==> config.mk <==
export PLATFORM = ihp-sg13g2
export DESIGN_NAME = led_ind_drv
export DESIGN_NICKNAME = d
export VERILOG_FILES = /design/src/rtl/led_ind_drv.sv
export SDC_FILE = /design/constraint.sdc
export NUM_CORES = 1
export LEC_CHECK = 0
export BUFFER_PORTS_ARGS = -buffer_cell sg13g2_buf_2
export CORE_MARGIN = 20
export CORE_UTILIZATION = 40
export DETAILED_ROUTE_END_ITERATION = 6
export HOLD_SLACK_MARGIN = 0.12
export SLEW_MARGIN = 20
export SYNTH_ARGS = -nofsm -noshare
export SYNTH_HDL_FRONTEND = slang
export SYNTH_SLANG_ARGS = --single-unit
==> constraint.sdc <==
create_clock -name in_clk -period 1.4 [get_ports in_clk]
set_input_delay 0.21 -clock in_clk [delete_from_list [all_inputs] [get_ports in_clk]]
set_output_delay 0.21 -clock in_clk [all_outputs]
set_load 0.01 [all_outputs]
==> src/rtl/led_ind_drv.sv <==
// -----------------------------------------------------------------------------
// led_ind_drv -- front-panel LED indicator driver.
//
// Turns per-LED mode codes and one-cycle event strobes into human-visible LED
// patterns. A shared millisecond prescaler drives common slow/fast blink phase
// generators so that every LED blinks in step. Each LED also owns a
// retriggerable flash stretcher that guarantees short events stay visible.
//
// Ports:
//   in_clk    system clock, rising edge
//   in_rst    asynchronous active-low reset
//   in_mode   2 bits per LED: 00 off, 01 on, 10 slow blink, 11 fast blink
//   in_flash  per-LED event strobe; (re)loads the flash stretcher
//   o_led     registered LED drive, inverted when LED_ACT_LOW != 0
// -----------------------------------------------------------------------------
module led_ind_drv #(
   parameter int N_LED        = 2,
   parameter int TICK_DIV     = 50000,
   parameter int SLOW_HALF_MS = 500,
   parameter int FAST_HALF_MS = 125,
   parameter int FLASH_MS     = 100,
   parameter int LED_ACT_LOW  = 0
) (
   input  logic                 in_clk,
   input  logic                 in_rst,
   input  logic [2*N_LED-1:0]   in_mode,
   input  logic [N_LED-1:0]     in_flash,
   output logic [N_LED-1:0]     o_led
);

   localparam int PW = (TICK_DIV > 1) ? $clog2(TICK_DIV) : 1;
   localparam int SW = (SLOW_HALF_MS > 1) ? $clog2(SLOW_HALF_MS) : 1;
   localparam int FW = (FAST_HALF_MS > 1) ? $clog2(FAST_HALF_MS) : 1;
   localparam int LW = (FLASH_MS > 0) ? $clog2(FLASH_MS + 1) : 1;

   localparam logic [PW-1:0]    PRESC_LAST = PW'(TICK_DIV - 1);
   localparam logic [SW-1:0]    SLOW_LAST  = SW'(SLOW_HALF_MS - 1);
   localparam logic [FW-1:0]    FAST_LAST  = FW'(FAST_HALF_MS - 1);
   // Inactive output level; also the XOR mask applied at the output register.
   localparam logic [N_LED-1:0] POL_MASK   = (LED_ACT_LOW != 0) ? {N_LED{1'b1}} : {N_LED{1'b0}};

   logic [PW-1:0]    presc_q, presc_d;
   logic             tick_s;
   logic [SW-1:0]    slow_cnt_q, slow_cnt_d;
   logic             slow_ph_q, slow_ph_d;
   logic [FW-1:0]    fast_cnt_q, fast_cnt_d;
   logic             fast_ph_q, fast_ph_d;
   logic [N_LED-1:0] flash_act_s;
   logic [N_LED-1:0] pat_s;
   logic [N_LED-1:0] led_q;

   assign tick_s = (presc_q == PRESC_LAST);

   // Prescaler next state: free-running 0..TICK_DIV-1.
   always_comb begin
      if (tick_s) begin
         presc_d = {PW{1'b0}};
      end else begin
         presc_d = presc_q + PW'(1);
      end
   end

   // Slow blink phase: toggles after SLOW_HALF_MS ticks.
   always_comb begin
      slow_cnt_d = slow_cnt_q;
      slow_ph_d  = slow_ph_q;
      if (tick_s) begin
         if (slow_cnt_q == SLOW_LAST) begin
            slow_cnt_d = {SW{1'b0}};
            slow_ph_d  = ~slow_ph_q;
         end else begin
            slow_cnt_d = slow_cnt_q + SW'(1);
         end
      end else begin
         slow_cnt_d = slow_cnt_q;
      end
   end

   // Fast blink phase: toggles after FAST_HALF_MS ticks.
   always_comb begin
      fast_cnt_d = fast_cnt_q;
      fast_ph_d  = fast_ph_q;
      if (tick_s) begin
         if (fast_cnt_q == FAST_LAST) begin
            fast_cnt_d = {FW{1'b0}};
            fast_ph_d  = ~fast_ph_q;
         end else begin
            fast_cnt_d = fast_cnt_q + FW'(1);
         end
      end else begin
         fast_cnt_d = fast_cnt_q;
      end
   end

   // Shared timebase registers: prescaler and both phase generators.
   always_ff @(posedge in_clk or negedge in_rst) begin
      if (!in_rst) begin
         presc_q    <= {PW{1'b0}};
         slow_cnt_q <= {SW{1'b0}};
         slow_ph_q  <= 1'b0;
         fast_cnt_q <= {FW{1'b0}};
         fast_ph_q  <= 1'b0;
      end else begin
         presc_q    <= presc_d;
         slow_cnt_q <= slow_cnt_d;
         slow_ph_q  <= slow_ph_d;
         fast_cnt_q <= fast_cnt_d;
         fast_ph_q  <= fast_ph_d;
      end
   end

   if (FLASH_MS > 0) begin : g_flash
      localparam logic [LW-1:0] FLASH_LD = LW'(FLASH_MS);

      logic [N_LED-1:0][LW-1:0] flash_q, flash_d;

      // Flash stretcher next state: a strobe reloads and beats a same-cycle tick.
      always_comb begin
         flash_d = flash_q;
         for (int i = 0; i < N_LED; i++) begin
            if (in_flash[i]) begin
               flash_d[i] = FLASH_LD;
            end else if (tick_s && (flash_q[i] != {LW{1'b0}})) begin
               flash_d[i] = flash_q[i] - LW'(1);
            end else begin
               flash_d[i] = flash_q[i];
            end
         end
      end

      // Flash stretcher registers.
      always_ff @(posedge in_clk or negedge in_rst) begin
         if (!in_rst) begin
            flash_q <= {(N_LED*LW){1'b0}};
         end else begin
            flash_q <= flash_d;
         end
      end

      // Flash is active while the stretcher has ticks left.
      always_comb begin
         flash_act_s = {N_LED{1'b0}};
         for (int i = 0; i < N_LED; i++) begin
            flash_act_s[i] = (flash_q[i] != {LW{1'b0}});
         end
      end
   end else begin : g_no_flash
      // Strobes are ignored when flashing is disabled.
      assign flash_act_s = in_flash & {N_LED{1'b0}};
   end

   // Per-LED pattern select; an active flash overrides any mode.
   always_comb begin
      pat_s = {N_LED{1'b0}};
      for (int i = 0; i < N_LED; i++) begin
         if (flash_act_s[i]) begin
            pat_s[i] = 1'b1;
         end else begin
            case (in_mode[2*i +: 2])
               2'b00:   pat_s[i] = 1'b0;
               2'b01:   pat_s[i] = 1'b1;
               2'b10:   pat_s[i] = slow_ph_q;
               2'b11:   pat_s[i] = fast_ph_q;
               default: pat_s[i] = 1'b0;
            endcase
         end
      end
   end

   // Output register with polarity applied; resets to the inactive level.
   always_ff @(posedge in_clk or negedge in_rst) begin
      if (!in_rst) begin
         led_q <= POL_MASK;
      end else begin
         led_q <= pat_s ^ POL_MASK;
      end
   end

   assign o_led = led_q;

endmodule

==> results, run 1 <==
- The detail-routed net length per standard cell is around 21 µm.
- The critical path goes through nand4_1, nor4_2, buf_1, buf_1, nand4_1, o21ai_1, a21oi_1.
- The die outline area is ~21000 µm².
- The share of the Yosys chip area taken by registers is between 50% and 60%.
- Setup repair after global routing left no endpoint under its margin.
- Synthesis produced roughly 250 cells.
- Dividing total power by cell area gives a power density of between 500 and 600 nW/µm².
- The total I/O pin count is 10.
- The deepest clock path buffer count is 2.
- The height of the chip is 146 µm.
- The top cell type by total area after synthesis is sg13g2_dfrbpq_1.
- At the end of routability-driven placement, the weighted congestion stood at approximately 0.48.
- The clock reaches the later pin of the worst-skew pair after ~240 ps.
- Ranked by total cell area, the synthesized netlist is headed by sg13g2_dfrbpq_1 (54%), sg13g2_xnor2_1 (4.2%), sg13g2_o21ai_1 (3.8%), sg13g2_nor2_1 (3.7%), sg13g2_nand2_1 (3.4%).
- The endpoint identified for the worst register-to-register timing path is g_flash.flash_q[3].
- The initial antenna violation count is 0.
- The kind of end point of the critical path is a register.
- Setup violations remaining at the end of the flow were counted as 0.
- The leakage power is between 0.3 and 0.4 µW.
- The number of synthesis warnings is 1.
- Based on the critical path, the design can be clocked at up to ~770 MHz.
- The worst hold path belongs to the class input port to register.
- The detailed placer's ending HPWL is between 4000 and 5000 µm.
- The analysis attributes to net switching a power of roughly 340 µW.
- TritonCTS built the clock tree.
- Summed over all layers, the routed wires come to ~6400 µm.
- The most critical setup path has its endpoint at g_flash.flash_q[3].
- The post-synthesis net count is 261.
- Cell internal power was estimated by the tool at approximately 2100 µW.
- The count of nets left with antenna violations once routing finished came out at 0.
- The overall power after layout is 2490 µW.
- The switching portion of total power is 13.7%.
- The total number of H-tree levels is 3.
- The tool flagged a number of max-cap violations equal to 0.
- The required time of the worst setup path is 1520 ps.
- The count of final hold-check violations is 0.
- The cell depth of the worst min-delay path is 2.
- The slowest cell on the critical path is sg13g2_dfrbpq_1.
- After clock tree synthesis, the clock-pin slew on the worst setup and hold paths is ~50 ps.
- Headroom to the max-slew limit came out at approximately nine tenths.
- The number of clock sinks is 50.
- The combinational share of power is approximately 1.7%.
- In this run the register-to-register setup slack is slightly below 100 ps.
- The effective utilization at floorplan is 41.8%.
- The critical path is of the register to register type.
- The number of fillers in the final layout is between 600 and 700.
- At the end of the flow, the number of nets in the layout was between 300 and 400.
- Tap insertion was completed with 0 tapcells.
- The number of antenna diodes in the final layout is 0.
- The mean instance size in the synthesized netlist is 17.8 µm².
- Relative to the synthesized area, the layout overhead comes to 10.2%.
- The die width is between 100 and 150 µm.
- In the finished design, the share of the clock period the worst path needs comes to between 90 and 100%.
- The total negative slack is 0 ps.
- After synthesis, the largest area contributor takes up a little over half of total cell area.
- The worst register-to-register path begins at presc_q[3].
- The initial DRC count is 74.
- The proportion of layout cells with a drive suffix above 1 is between 8 and 9%.
- The multi-input combinational cells in the finished layout cover a total of between 1500 and 2000 µm².
- Along the worst path, the maximum fanout reaches 3.
- Sequential cells account for 75.6% of the total power.
- The total DRC errors in the routed layout is 0.
- In this run the core area contains 27 standard-cell rows.
- The highest ir drop seen on vdd is ~0.0045 V.
- Global routing used under 10% of the available tracks across all layers.
- The length of the first detailed-routing pass in iterations is 4.
- Synthesis inferred 50 register bits.
- The number of max-fanout violations in the final report came to 0.
- Entering global routing, the biggest net connects 9 pins.
- The CTS root buffer is sg13g2_buf_4.
- The detailed-route via count is between 1500 and 2000.
- The number of global-route vias before repair is roughly 1900.
- The register area is ~2400 µm².
- STA classifies the critical path startpoint as a register.
- The final count of pins violating max slew is 0.
- The area of the mapped netlist is between 4000 and 5000 µm².
- The routed design could run at a clock period as short as roughly 1300 ps.
- The first-pass GRT wire length is about 11000 µm.
- Using the TritonRoute via totals, the vias-per-cell ratio works out to between 6 and 7.
- The count of unique library cells instantiated by Yosys is 30.
- The number of buffers created by CTS is 9.
- The run finished with clean final reports.
- The worst hold path begins at in_flash[0].
- The most critical setup path has its startpoint at presc_q[3].
- Port buffering added 9 buffers.
- The maximum clock skew at final layout is about 3.6 ps.
- Of the total power, the clock network draws 22.7%.
- On the worst path, the slowest cell contributes a delay of 210 ps.
- The aggregate global routing overflow is 0.
- The transition at the pin with the smallest max-transition slack is around 260 ps.
- Counting cells, the worst reg-to-reg path comes to 7.
- The signal arrival time at the worst endpoint is 1420 ps.
- The area of the core region is 10800 µm².
==> sequential cells by signal (all words and copies together) (netlist names) <==
name / flops
fast_ph_q: 1
slow_cnt_q: 9
g_flash.flash_q: 14
presc_q: 16
o_led: 2
slow_ph_q: 1
fast_cnt_q: 7
==> layout by cell type, fill, tap and decap left out, drive strengths merged <==
cell type	netlist	routed
xor2	10	10
buf	5	52
nor4	10	10
nor2b	6	6
nor3	7	7
o21ai	19	19
a22oi	1	1
inv	11	17
nor2	23	23
and4	1	1
dlygate4sd3	0	1
a21oi	13	13
and2	2	2
nand4	9	9
nand3b	3	3
dfrbpq	50	50
or2	7	7
nand2	22	22
and3	2	2
nand2b	8	8
a21o	7	7
xnor2	13	13
mux2	4	4
or4	3	3
or3	5	5
nand3	12	12
==> cells by family (layout without fill, tap and decap cells) <==
logic type	count (synthesis)	after routing	share of synthesized area, %
AOI/OAI and AO/OA	40	40	8.67
xor gates and xnor gates	23	23	7.42
buffers and inverters	16	70	2.86
DFF	50	50	54.4
muxes	4	4	1.61
and+or+nand+nor	120	120	25.0
==> stage by stage <==
stage	hold WS, ps	cell area, µm²	cells	utilization [%]	setup slack (ps)
after floorplan	263	4500	253	-	81.3
final	145	4960	307	46.0	98.2
after global placement	288	4730	286	43.9	119
after CTS	139	4910	302	45.5	8.73
after global routing	138	4960	307	46.0	11.0
after detailed placement	291	4730	286	43.9	28.1
==> critical path, delay by kind of cell (launching register included) <==
| kind | cells | cell delay (ps) |
|---|---|---|
| buf+inv | 2 | 210 |
| flops | 1 | 210 |
| simple gates | 3 | 540 |
| compound gates | 2 | 220 |
==> layer usage <==
metal | global-route usage, % | up-vias | wire, µm | part of all wire, %
Metal5 | 0 | - | 0 | 0
Metal4 | 0 | 0 | 60 | 0.93
Metal3 | 7.33 | 16 | 3020 | 47
Metal2 | 10.6 | 824 | 3360 | 52
Metal1 | - | 1025 | - | -
==> how the worst min path moves through the flow <==
stage                     endpoint  slack [ps]
2_1_floorplan  g_flash.flash_q[10]         260
3_3_place_gp            presc_q[3]         290
3_5_place_dp            presc_q[2]         290
4_1_cts         g_flash.flash_q[1]         140
5_1_grt         g_flash.flash_q[1]         140
6_report        g_flash.flash_q[1]         150
==> what timing repair did <==
item | in CTS | in global routing
setup buffers | 0 | 5
endpoints found under the hold margin | 2 | 0
gates resized for setup | 0 | 2
endpoints found under the setup margin | 0 | 23
hold buffers | 1 | 0
==> Yosys cell counts <==
| cell | n |
|---|---|
| sg13g2_nor4_1 | 8 |
| sg13g2_nor4_2 | 2 |
| sg13g2_a21o_1 | 7 |
| sg13g2_buf_2 | 1 |
| sg13g2_xor2_1 | 10 |
| sg13g2_or4_1 | 3 |
| sg13g2_or2_1 | 7 |
| sg13g2_nor3_1 | 7 |
| sg13g2_a22oi_1 | 1 |
| sg13g2_mux2_1 | 4 |
| sg13g2_buf_8 | 1 |
| sg13g2_nand2_2 | 1 |
| sg13g2_xnor2_1 | 13 |
| sg13g2_o21ai_1 | 19 |
| sg13g2_inv_1 | 11 |
| sg13g2_and3_1 | 2 |
| sg13g2_nand2_1 | 21 |
| sg13g2_nand3_1 | 12 |
| sg13g2_and2_1 | 2 |
| sg13g2_and4_1 | 1 |
| sg13g2_buf_4 | 2 |
| sg13g2_nand3b_1 | 3 |
| sg13g2_nand2b_1 | 8 |
| sg13g2_or3_1 | 5 |
| sg13g2_nand4_1 | 9 |
| sg13g2_nor2b_1 | 6 |
| sg13g2_nor2_1 | 23 |
| sg13g2_dfrbpq_1 | 50 |
| sg13g2_buf_1 | 1 |
| sg13g2_a21oi_1 | 13 |
==> cell type report <==
cell class | count | area share (%)
clock inverter | 6 | 0.659
sequential | 50 | 49.4
multi-input combinational | 187 | 39.0
timing repair buffer | 44 | 7.10
clock buffer | 9 | 2.64
inverter | 11 | 1.21
==> power groups by stage <==
stage / Clock [µW] / Sequential [µW] / Combinational [µW]
after floorplan: 0 / 1910 / 4.97
after global placement: 0 / 1900 / 41.9
after detailed placement: 0 / 1900 / 42.4
after CTS: 587 / 1880 / 44.4
after global routing: 643 / 1870 / 48.8
final: 564 / 1880 / 43.4
No activity file was read; power rests on OpenSTA's default activity.
==> run 2: changes to the inputs <==
--- a/config.mk
+++ b/config.mk
@@ -6,7 +6,6 @@
 export NUM_CORES = 1
 export LEC_CHECK = 0
 export BUFFER_PORTS_ARGS = -buffer_cell sg13g2_buf_2
-export CORE_MARGIN = 20
 export CORE_UTILIZATION = 40
 export DETAILED_ROUTE_END_ITERATION = 6
 export HOLD_SLACK_MARGIN = 0.12
==> results, run 2 (synthesis results as in run 1) <==
- The initial antenna violation count is 0 (unchanged).
- The height of the chip came to 141 µm (was 146 µm).
- The deepest clock path buffer count is 2 (unchanged).
- The category of cells accounting for the largest share of critical-path delay is simple AND/OR/NAND/NOR gates (unchanged).
- The aggregate global routing overflow is 0 (unchanged).
- The highest ir drop seen on vdd is 0.00650 V (was 0.00454 V).
- The origin of the worst setup path is presc_q[4] (was presc_q[3]).
- The maximum clock skew at final layout is 4.89 ps (was 3.65 ps).
- The maximum number of pins on one net before global-route repair is 9 (unchanged).
- The delay contributed by the slowest stage of the critical path is 240 ps (was 210 ps).
- The total I/O pin count is 10 (unchanged).
- The clock input transition at the sequential cells of the worst setup and hold paths came to 50 ps (about the same).
- The detailed-route via count came to 1884 (was 1865).
- The area growth from synthesis to layout is 8.59% (was 10.2%).
- The number of flip-flops under the largest register name is 16 (unchanged).
- The area of the core region was 10800 µm² (unchanged).
- The worst reg2reg path endpoint is g_flash.flash_q[9] (was g_flash.flash_q[3]).
- The start of the worst register-to-register path was presc_q[4] (was presc_q[3]).
- The length of the first detailed-routing pass in iterations is 4 (unchanged).
- The max-slew headroom at the worst pin was 90.3% (was 89.7%).
- The power density of the placed cells is 509 nW/µm² (was 502 nW/µm²).
- The detail-routed net length per standard cell is 21.9 µm (was 21.0 µm).
- The clock period minus worst slack came to 1320 ps (was 1300 ps).
- Run status: completed (unchanged).
- The last element of the critical path is g_flash.flash_q[9] (was g_flash.flash_q[3]).
- The total DRC errors in the routed layout is 0 (unchanged).
- The largest driver fanout on the critical path is 5 (was 3).
- The most frequent standard cell in the layout excluding fill and tap cells was sg13g2_dfrbpq_1 (unchanged).
- The number of placement rows is 27 (unchanged).
- Setup repair after global routing missed its margin: no (unchanged).
- The leakage power is 0.389 µW (was 0.386 µW).
- The clock tree from TritonCTS is done (unchanged).
- The maximum clock rate is 756 MHz (was 768 MHz).
- Registers with the highest flip-flop counts: presc_q x16, g_flash.flash_q x14, slow_cnt_q x9 (unchanged).
- The initial DRC count is 88 (was 74).
- The die width is 141 µm (was 146 µm).
- The detailed placer's ending HPWL came to 4790 µm (was 4870 µm).
- The number of tapcells is 0 (unchanged).
- The signal arrival time at the worst endpoint came to 1450 ps (was 1420 ps).
- The die outline area is 19900 µm² (was 21300 µm²).
- The final weighted congestion in routability-driven placement is 0.470 (was 0.477).
- The required time of the worst setup path is 1520 ps (about the same).
- The transition at the pin with the smallest max-transition slack came to 243 ps (was 258 ps).
- The number of buffers created by CTS came to 9 (unchanged).
- The post-detailed-routing wire length came to 6490 µm (was 6450 µm).
- The first-pass GRT wire length was 11200 µm (was 10700 µm).
- The cell depth of the worst min-delay path is 2 (unchanged).
- The worst hold path class is input port to register (unchanged).
- The register bank with the most flops is presc_q (unchanged).
- The kind of end point of the critical path is a register (unchanged).
- The CTS root buffer is sg13g2_buf_4 (unchanged).
- The number of clock sinks was 50 (unchanged).
- The final count of pins violating max slew came to 0 (unchanged).
- The final non-filler cell total came to 296 (was 307).
- The number of global-route vias before repair is 1976 (was 1896).
- The reg2reg setup slack is 80 ps (was 100 ps).
- The antenna diode instance count is 0 (unchanged).
- The final-report setup violation count is 0 (unchanged).
- The latest clock arrival within the worst-skew pair is 240 ps (about the same).
- The number of cells on the critical path is 6 (was 7).
- The count of cells along the worst register-to-register path is 6 (was 7).
- The per-cell via count in the routed design is 6.36 (was 6.07).
- The proportion of layout cells with a drive suffix above 1 is 9.46% (was 8.47%).
- Critical Path, Cell by Cell: or2_1, nor4_2, nand2_2, buf_1, nor4_1, mux2_1 (was nand4_1, nor4_2, buf_1, buf_1, nand4_1, o21ai_1, a21oi_1).
- The number of fillers in the final layout is 638 (was 623).
- The final cycle utilization of the critical path came to 94.5% (was 93.0%).
- Top library cells by usage in the layout, fill and taps aside: sg13g2_dfrbpq_1 (50), sg13g2_nor2_1 (23), sg13g2_nand2_1 (21) (was sg13g2_dfrbpq_1 (50), sg13g2_buf_1 (30), sg13g2_nor2_1 (23)).
- The sum of buffers and inverters on the critical path is 1 (was 2).
- The effective utilization at floorplan is 41.8% (unchanged).
- The cts-stage hold buffer count was 0 (was 1).
- The number of max-fanout violations in the final report came to 0 (unchanged).
- The total number of H-tree levels is 3 (unchanged).
- The final net count was 300 (was 311).
- The count of final hold-check violations is 0 (unchanged).
- The startpoint type of the worst setup path is a register (unchanged).
- The path type of the worst setup path is register to register (unchanged).
- The slowest cell on the critical path was sg13g2_nor4_2 (was sg13g2_dfrbpq_1).
- The number of cells after detailed placement is 280 (was 286).
- The port buffer count came to 9 (unchanged).
- The reported max-cap violation count is 0 (unchanged).
- The total negative slack is 0 ps (unchanged).
- The remaining antenna violation count is 0 (unchanged).
- The global router's overall resource usage came to 4.92% (was 4.38%).
[run 2: cell types whose count changed in the layout (fill, tap and decap cells not counted), sizes merged]
cell         before  now
dlygate4sd3       1    0
buf              52   42
[run 2: cell type report]
type | count | area [µm²] | share of cell area (%)
clock inverter | 6 | 32.7 | 0.668
timing repair buffer | 33 | 279 | 5.72
inverter | 11 | 59.9 | 1.23
clock buffer | 9 | 131 | 2.67
sequential | 50 | 2450 | 50.1
multi-input combinational | 187 | 1930 | 39.6
[run 2: worst min path at each step]
stage               slack (ps)                  end         from
floorplan                  260  g_flash.flash_q[10]  in_flash[1]
global placement           290           presc_q[7]   presc_q[7]
detailed placement         290           presc_q[3]   presc_q[3]
CTS                        140   g_flash.flash_q[1]  in_flash[0]
global route               140   g_flash.flash_q[1]  in_flash[0]
finish                     150   g_flash.flash_q[1]  in_flash[0]
[run 2: what timing repair did]
item,CTS,global route
gates resized for setup,0,2
setup buffers,0,1
setup endpoints to repair,0,12
[run 2: per-stage QoR]
| stage | util (%) | setup WS, ps | power [µW] | instance area (µm²) | hold WS (ps) |
|---|---|---|---|---|---|
| 6_report | 45.3 | 77.6 | 2490 | 4890 | 145 |
| 5_1_grt | 45.3 | 3.31 | 2560 | 4890 | 143 |
| 4_1_cts | 45.2 | 77.4 | 2510 | 4870 | 141 |
| 3_5_place_dp | 43.6 | 76.8 | 1950 | 4700 | 291 |
| 3_3_place_gp | 43.6 | 116 | 1940 | 4700 | 287 |
| 2_1_floorplan | - | 81.3 | 1910 | 4500 | 263 |
[run 2: power by group]
part	switching, µW	internal [µW]
Clock	318	250
Combinational	27.4	13.2
Sequential	0.000000000000351	1880
Total	346	2140
[run 2: layer usage]
layer	wire, µm	share of wire (%)	GRT usage [%]
Metal5	0	0	0
Metal3	2870	44	7.59
Metal4	102	1.6	0
Metal2	3520	54	12.7
==> run 3: changes to the inputs <==
--- a/config.mk
+++ b/config.mk
@@ -7,8 +7,10 @@
 export LEC_CHECK = 0
 export BUFFER_PORTS_ARGS = -buffer_cell sg13g2_buf_2
 export CORE_UTILIZATION = 40
+export CTS_CLUSTER_DIAMETER = 100
 export DETAILED_ROUTE_END_ITERATION = 6
 export HOLD_SLACK_MARGIN = 0.12
+export SETUP_SLACK_MARGIN = 0.15
 export SLEW_MARGIN = 20
 export SYNTH_ARGS = -nofsm -noshare
 export SYNTH_HDL_FRONTEND = slang
==> results, run 3 (synthesis results as in run 1) <==
- The number of buffers created by CTS is 9 (unchanged).
- Top library cells by usage in the layout, fill and taps aside: sg13g2_dfrbpq_1 (46), sg13g2_buf_1 (26), sg13g2_nor2_1 (22) (was sg13g2_dfrbpq_1 (50), sg13g2_nor2_1 (23), sg13g2_nand2_1 (21)).
- The per-cell via count in the routed design was 6.05 (was 6.36).
- The delay contributed by the slowest stage of the critical path is 210 ps (was 240 ps).
- The effective utilization at floorplan is 41.8% (unchanged).
- The count of final hold-check violations is 0 (unchanged).
- The post-detailed-routing wire length was 6660 µm (was 6490 µm).
- The remaining antenna violation count is 0 (unchanged).
- The final cycle utilization of the critical path is 91.4% (was 94.5%).
- The CTS root buffer is sg13g2_buf_4 (unchanged).
- The signal arrival time at the worst endpoint is 1400 ps (was 1450 ps).
- The maximum clock rate is 781 MHz (was 756 MHz).
- The clock period minus worst slack is 1280 ps (was 1320 ps).
- The highest ir drop seen on vdd is 0.00588 V (was 0.00650 V).
- The slowest cell on the critical path is sg13g2_dfrbpq_2 (was sg13g2_nor4_2).
- The area of the core region is 10800 µm² (unchanged).
- Run status: completed (unchanged).
- The worst hold margin is 150 ps (was 145 ps).
- The Metal4 wirelength from detailed routing is 142 µm (was 102 µm).
- The category of cells accounting for the largest share of critical-path delay is simple AND/OR/NAND/NOR gates (unchanged).
- The die width was 141 µm (unchanged).
- The number of clock sinks came to 50 (unchanged).
- The transition at the pin with the smallest max-transition slack is 315 ps (was 243 ps).
- The deepest clock path buffer count is 2 (unchanged).
- Critical Path, Cell by Cell: nand4_1, nor4_2, nand2_2, buf_2, buf_8, buf_1, buf_8, a22oi_1, nand2b_1 (was or2_1, nor4_2, nand2_2, buf_1, nor4_1, mux2_1).
- The detail-routed net length per standard cell is 21.4 µm (was 21.9 µm).
- The final-report setup violation count is 0 (unchanged).
- The clock tree from TritonCTS is done (unchanged).
- The max-slew headroom at the worst pin is 87.4% (was 90.3%).
- The utilization of the core after routing came to 47.8% (was 45.3%).
- The total number of H-tree levels is 3 (unchanged).
- The number of global-route vias before repair is 1913 (was 1976).
- The number of flip-flops under the largest register name is 16 (unchanged).
- The initial DRC count is 127 (was 88).
- The maximum number of pins on one net before global-route repair is 9 (unchanged).
- Registers with the highest flip-flop counts: presc_q x16, g_flash.flash_q x14, slow_cnt_q x9 (unchanged).
- The largest driver fanout on the critical path is 6 (was 5).
- The final weighted congestion in routability-driven placement is 0.463 (was 0.470).
- The number of tapcells came to 0 (unchanged).
- The total I/O pin count is 10 (unchanged).
- The required time of the worst setup path was 1520 ps (about the same).
- The global router's overall resource usage is 4.96% (was 4.92%).
- The number of max-fanout violations in the final report came to 0 (unchanged).
- The maximum clock skew at final layout is 4.35 ps (was 4.89 ps).
- The power density of the placed cells was 483 nW/µm² (was 509 nW/µm²).
- The area growth from synthesis to layout was 14.5% (was 8.59%).
- Setup repair after global routing missed its margin: yes (was no).
- The initial antenna violation count was 0 (unchanged).
- The latest clock arrival within the worst-skew pair is 230 ps (was 240 ps).
- The wire length the detailed router placed on Metal2 is 3500 µm (was 3520 µm).
- The number of placement rows came to 27 (unchanged).
- The minimum setup slack in the final design is 120 ps (was 77.6 ps).
- The leakage power is 0.373 µW (was 0.389 µW).
- The proportion of layout cells with a drive suffix above 1 was 16.3% (was 9.46%).
- The total DRC errors in the routed layout came to 0 (unchanged).
- The detailed placer's ending HPWL came to 4800 µm (was 4790 µm).
- The worst hold path class is input port to register (unchanged).
- The first-pass GRT wire length is 11200 µm (about the same).
- The final net count was 315 (was 300).
- The placement-stage worst setup slack is 40.1 ps (was 76.8 ps).
- The detailed-route via count is 1887 (was 1884).
- The final count of pins violating max slew is 0 (unchanged).
- The clock input transition at the sequential cells of the worst setup and hold paths is 50 ps (about the same).
- The reported max-cap violation count came to 0 (unchanged).
- The path type of the worst setup path was register to register (unchanged).
- Counting stages on the worst path, the most repeated cell is sg13g2_buf_8.
- The port buffer count is 9 (unchanged).
- The aggregate global routing overflow came to 0 (unchanged).
- The length of the first detailed-routing pass in iterations was 4 (unchanged).
- The cts-stage hold buffer count is 0 (unchanged).
- The kind of end point of the critical path is a register (unchanged).
- The total negative slack is 0 ps (unchanged).
- The most frequent standard cell in the layout excluding fill and tap cells is sg13g2_dfrbpq_1 (unchanged).
- The register bank with the most flops is presc_q (unchanged).
- The startpoint type of the worst setup path is a register (unchanged).
- The finished layout cell area is 5150 µm² (was 4890 µm²).
- The sum of buffers and inverters on the critical path was 4 (was 1).
- The wire length on Metal3 came to 3020 µm (was 2870 µm).
- The die outline area came to 19900 µm² (unchanged).
- The antenna diode instance count is 0 (unchanged).
- The placed standard-cell area was 4690 µm² (was 4700 µm²).
- The height of the chip was 141 µm (unchanged).
## run 3: cell types whose count changed in the layout (fill, tap and decap cells not counted), moves of 3 or more
cell / delta
sg13g2_buf_1: +7
sg13g2_buf_2: +4
sg13g2_buf_8: +4
sg13g2_dfrbpq_1: -4
sg13g2_dfrbpq_2: +4
sg13g2_nor4_1: -3
sg13g2_nor4_2: +3
## run 3: final timing paths
check / cells past startpoint / from / slack [ps] / endpoint
max: 9 / presc_q[1] / 120 / slow_cnt_q[7]
min: 2 / in_flash[0] / 150 / g_flash.flash_q[1]
max reg2reg: 9 / presc_q[1] / 120 / slow_cnt_q[7]
min reg2reg: 1 / presc_q[0] / 280 / presc_q[0]
max in group asynchronous: 3 / in_rst / 830 / slow_cnt_q[1]
min in group asynchronous: 1 / in_rst / 200 / o_led[0]
## run 3: timing repair
| action | 4_1_cts | 5_1_grt |
|---|---|---|
| endpoints found under the hold margin | 0 | 0 |
| resized for setup | 8 | 16 |
| setup endpoints to repair | 25 | 29 |
| pin swaps | 1 | 12 |
| setup buffers | 6 | 11 |
## run 3: area by class of cell
| class | count | area [µm²] |
|---|---|---|
| fillers | 637 | 5630 |
| flip-flops and latches | 50 | 2460 |
| multi-input cells | 187 | 2000 |
| repair buffers | 48 | 468 |
| clock buffers | 10 | 138 |
| inverters | 11 | 59.9 |
| clock inverters | 6 | 32.7 |
## run 3: worst register-to-register path, delay by kind of cell, from the launching register on
family | cells | stage delay (ps)
AOI/OAI and AO/OA | 1 | 80
buffers and inverters | 4 | 340
and+or+nand+nor | 4 | 540
DFF | 1 | 210
## run 3: per-stage QoR
stage               cells  total power [µW]
floorplan             253              1910
global placement      279              1950
detailed placement    279              1950
CTS                   301              2510
global route          312              2570
finish                312              2490
## run 3: layer usage
layer   track usage (%)  part of all wire [%]
Metal3             7.93                    45
Metal4                0                   2.1
Metal2             12.4                    53
Metal5                0                     0
## run 3: power by group
part,internal [µW],switching [µW]
combinational,13.5,26.1
clock,258,311
sequential,1880,0.000000000000395
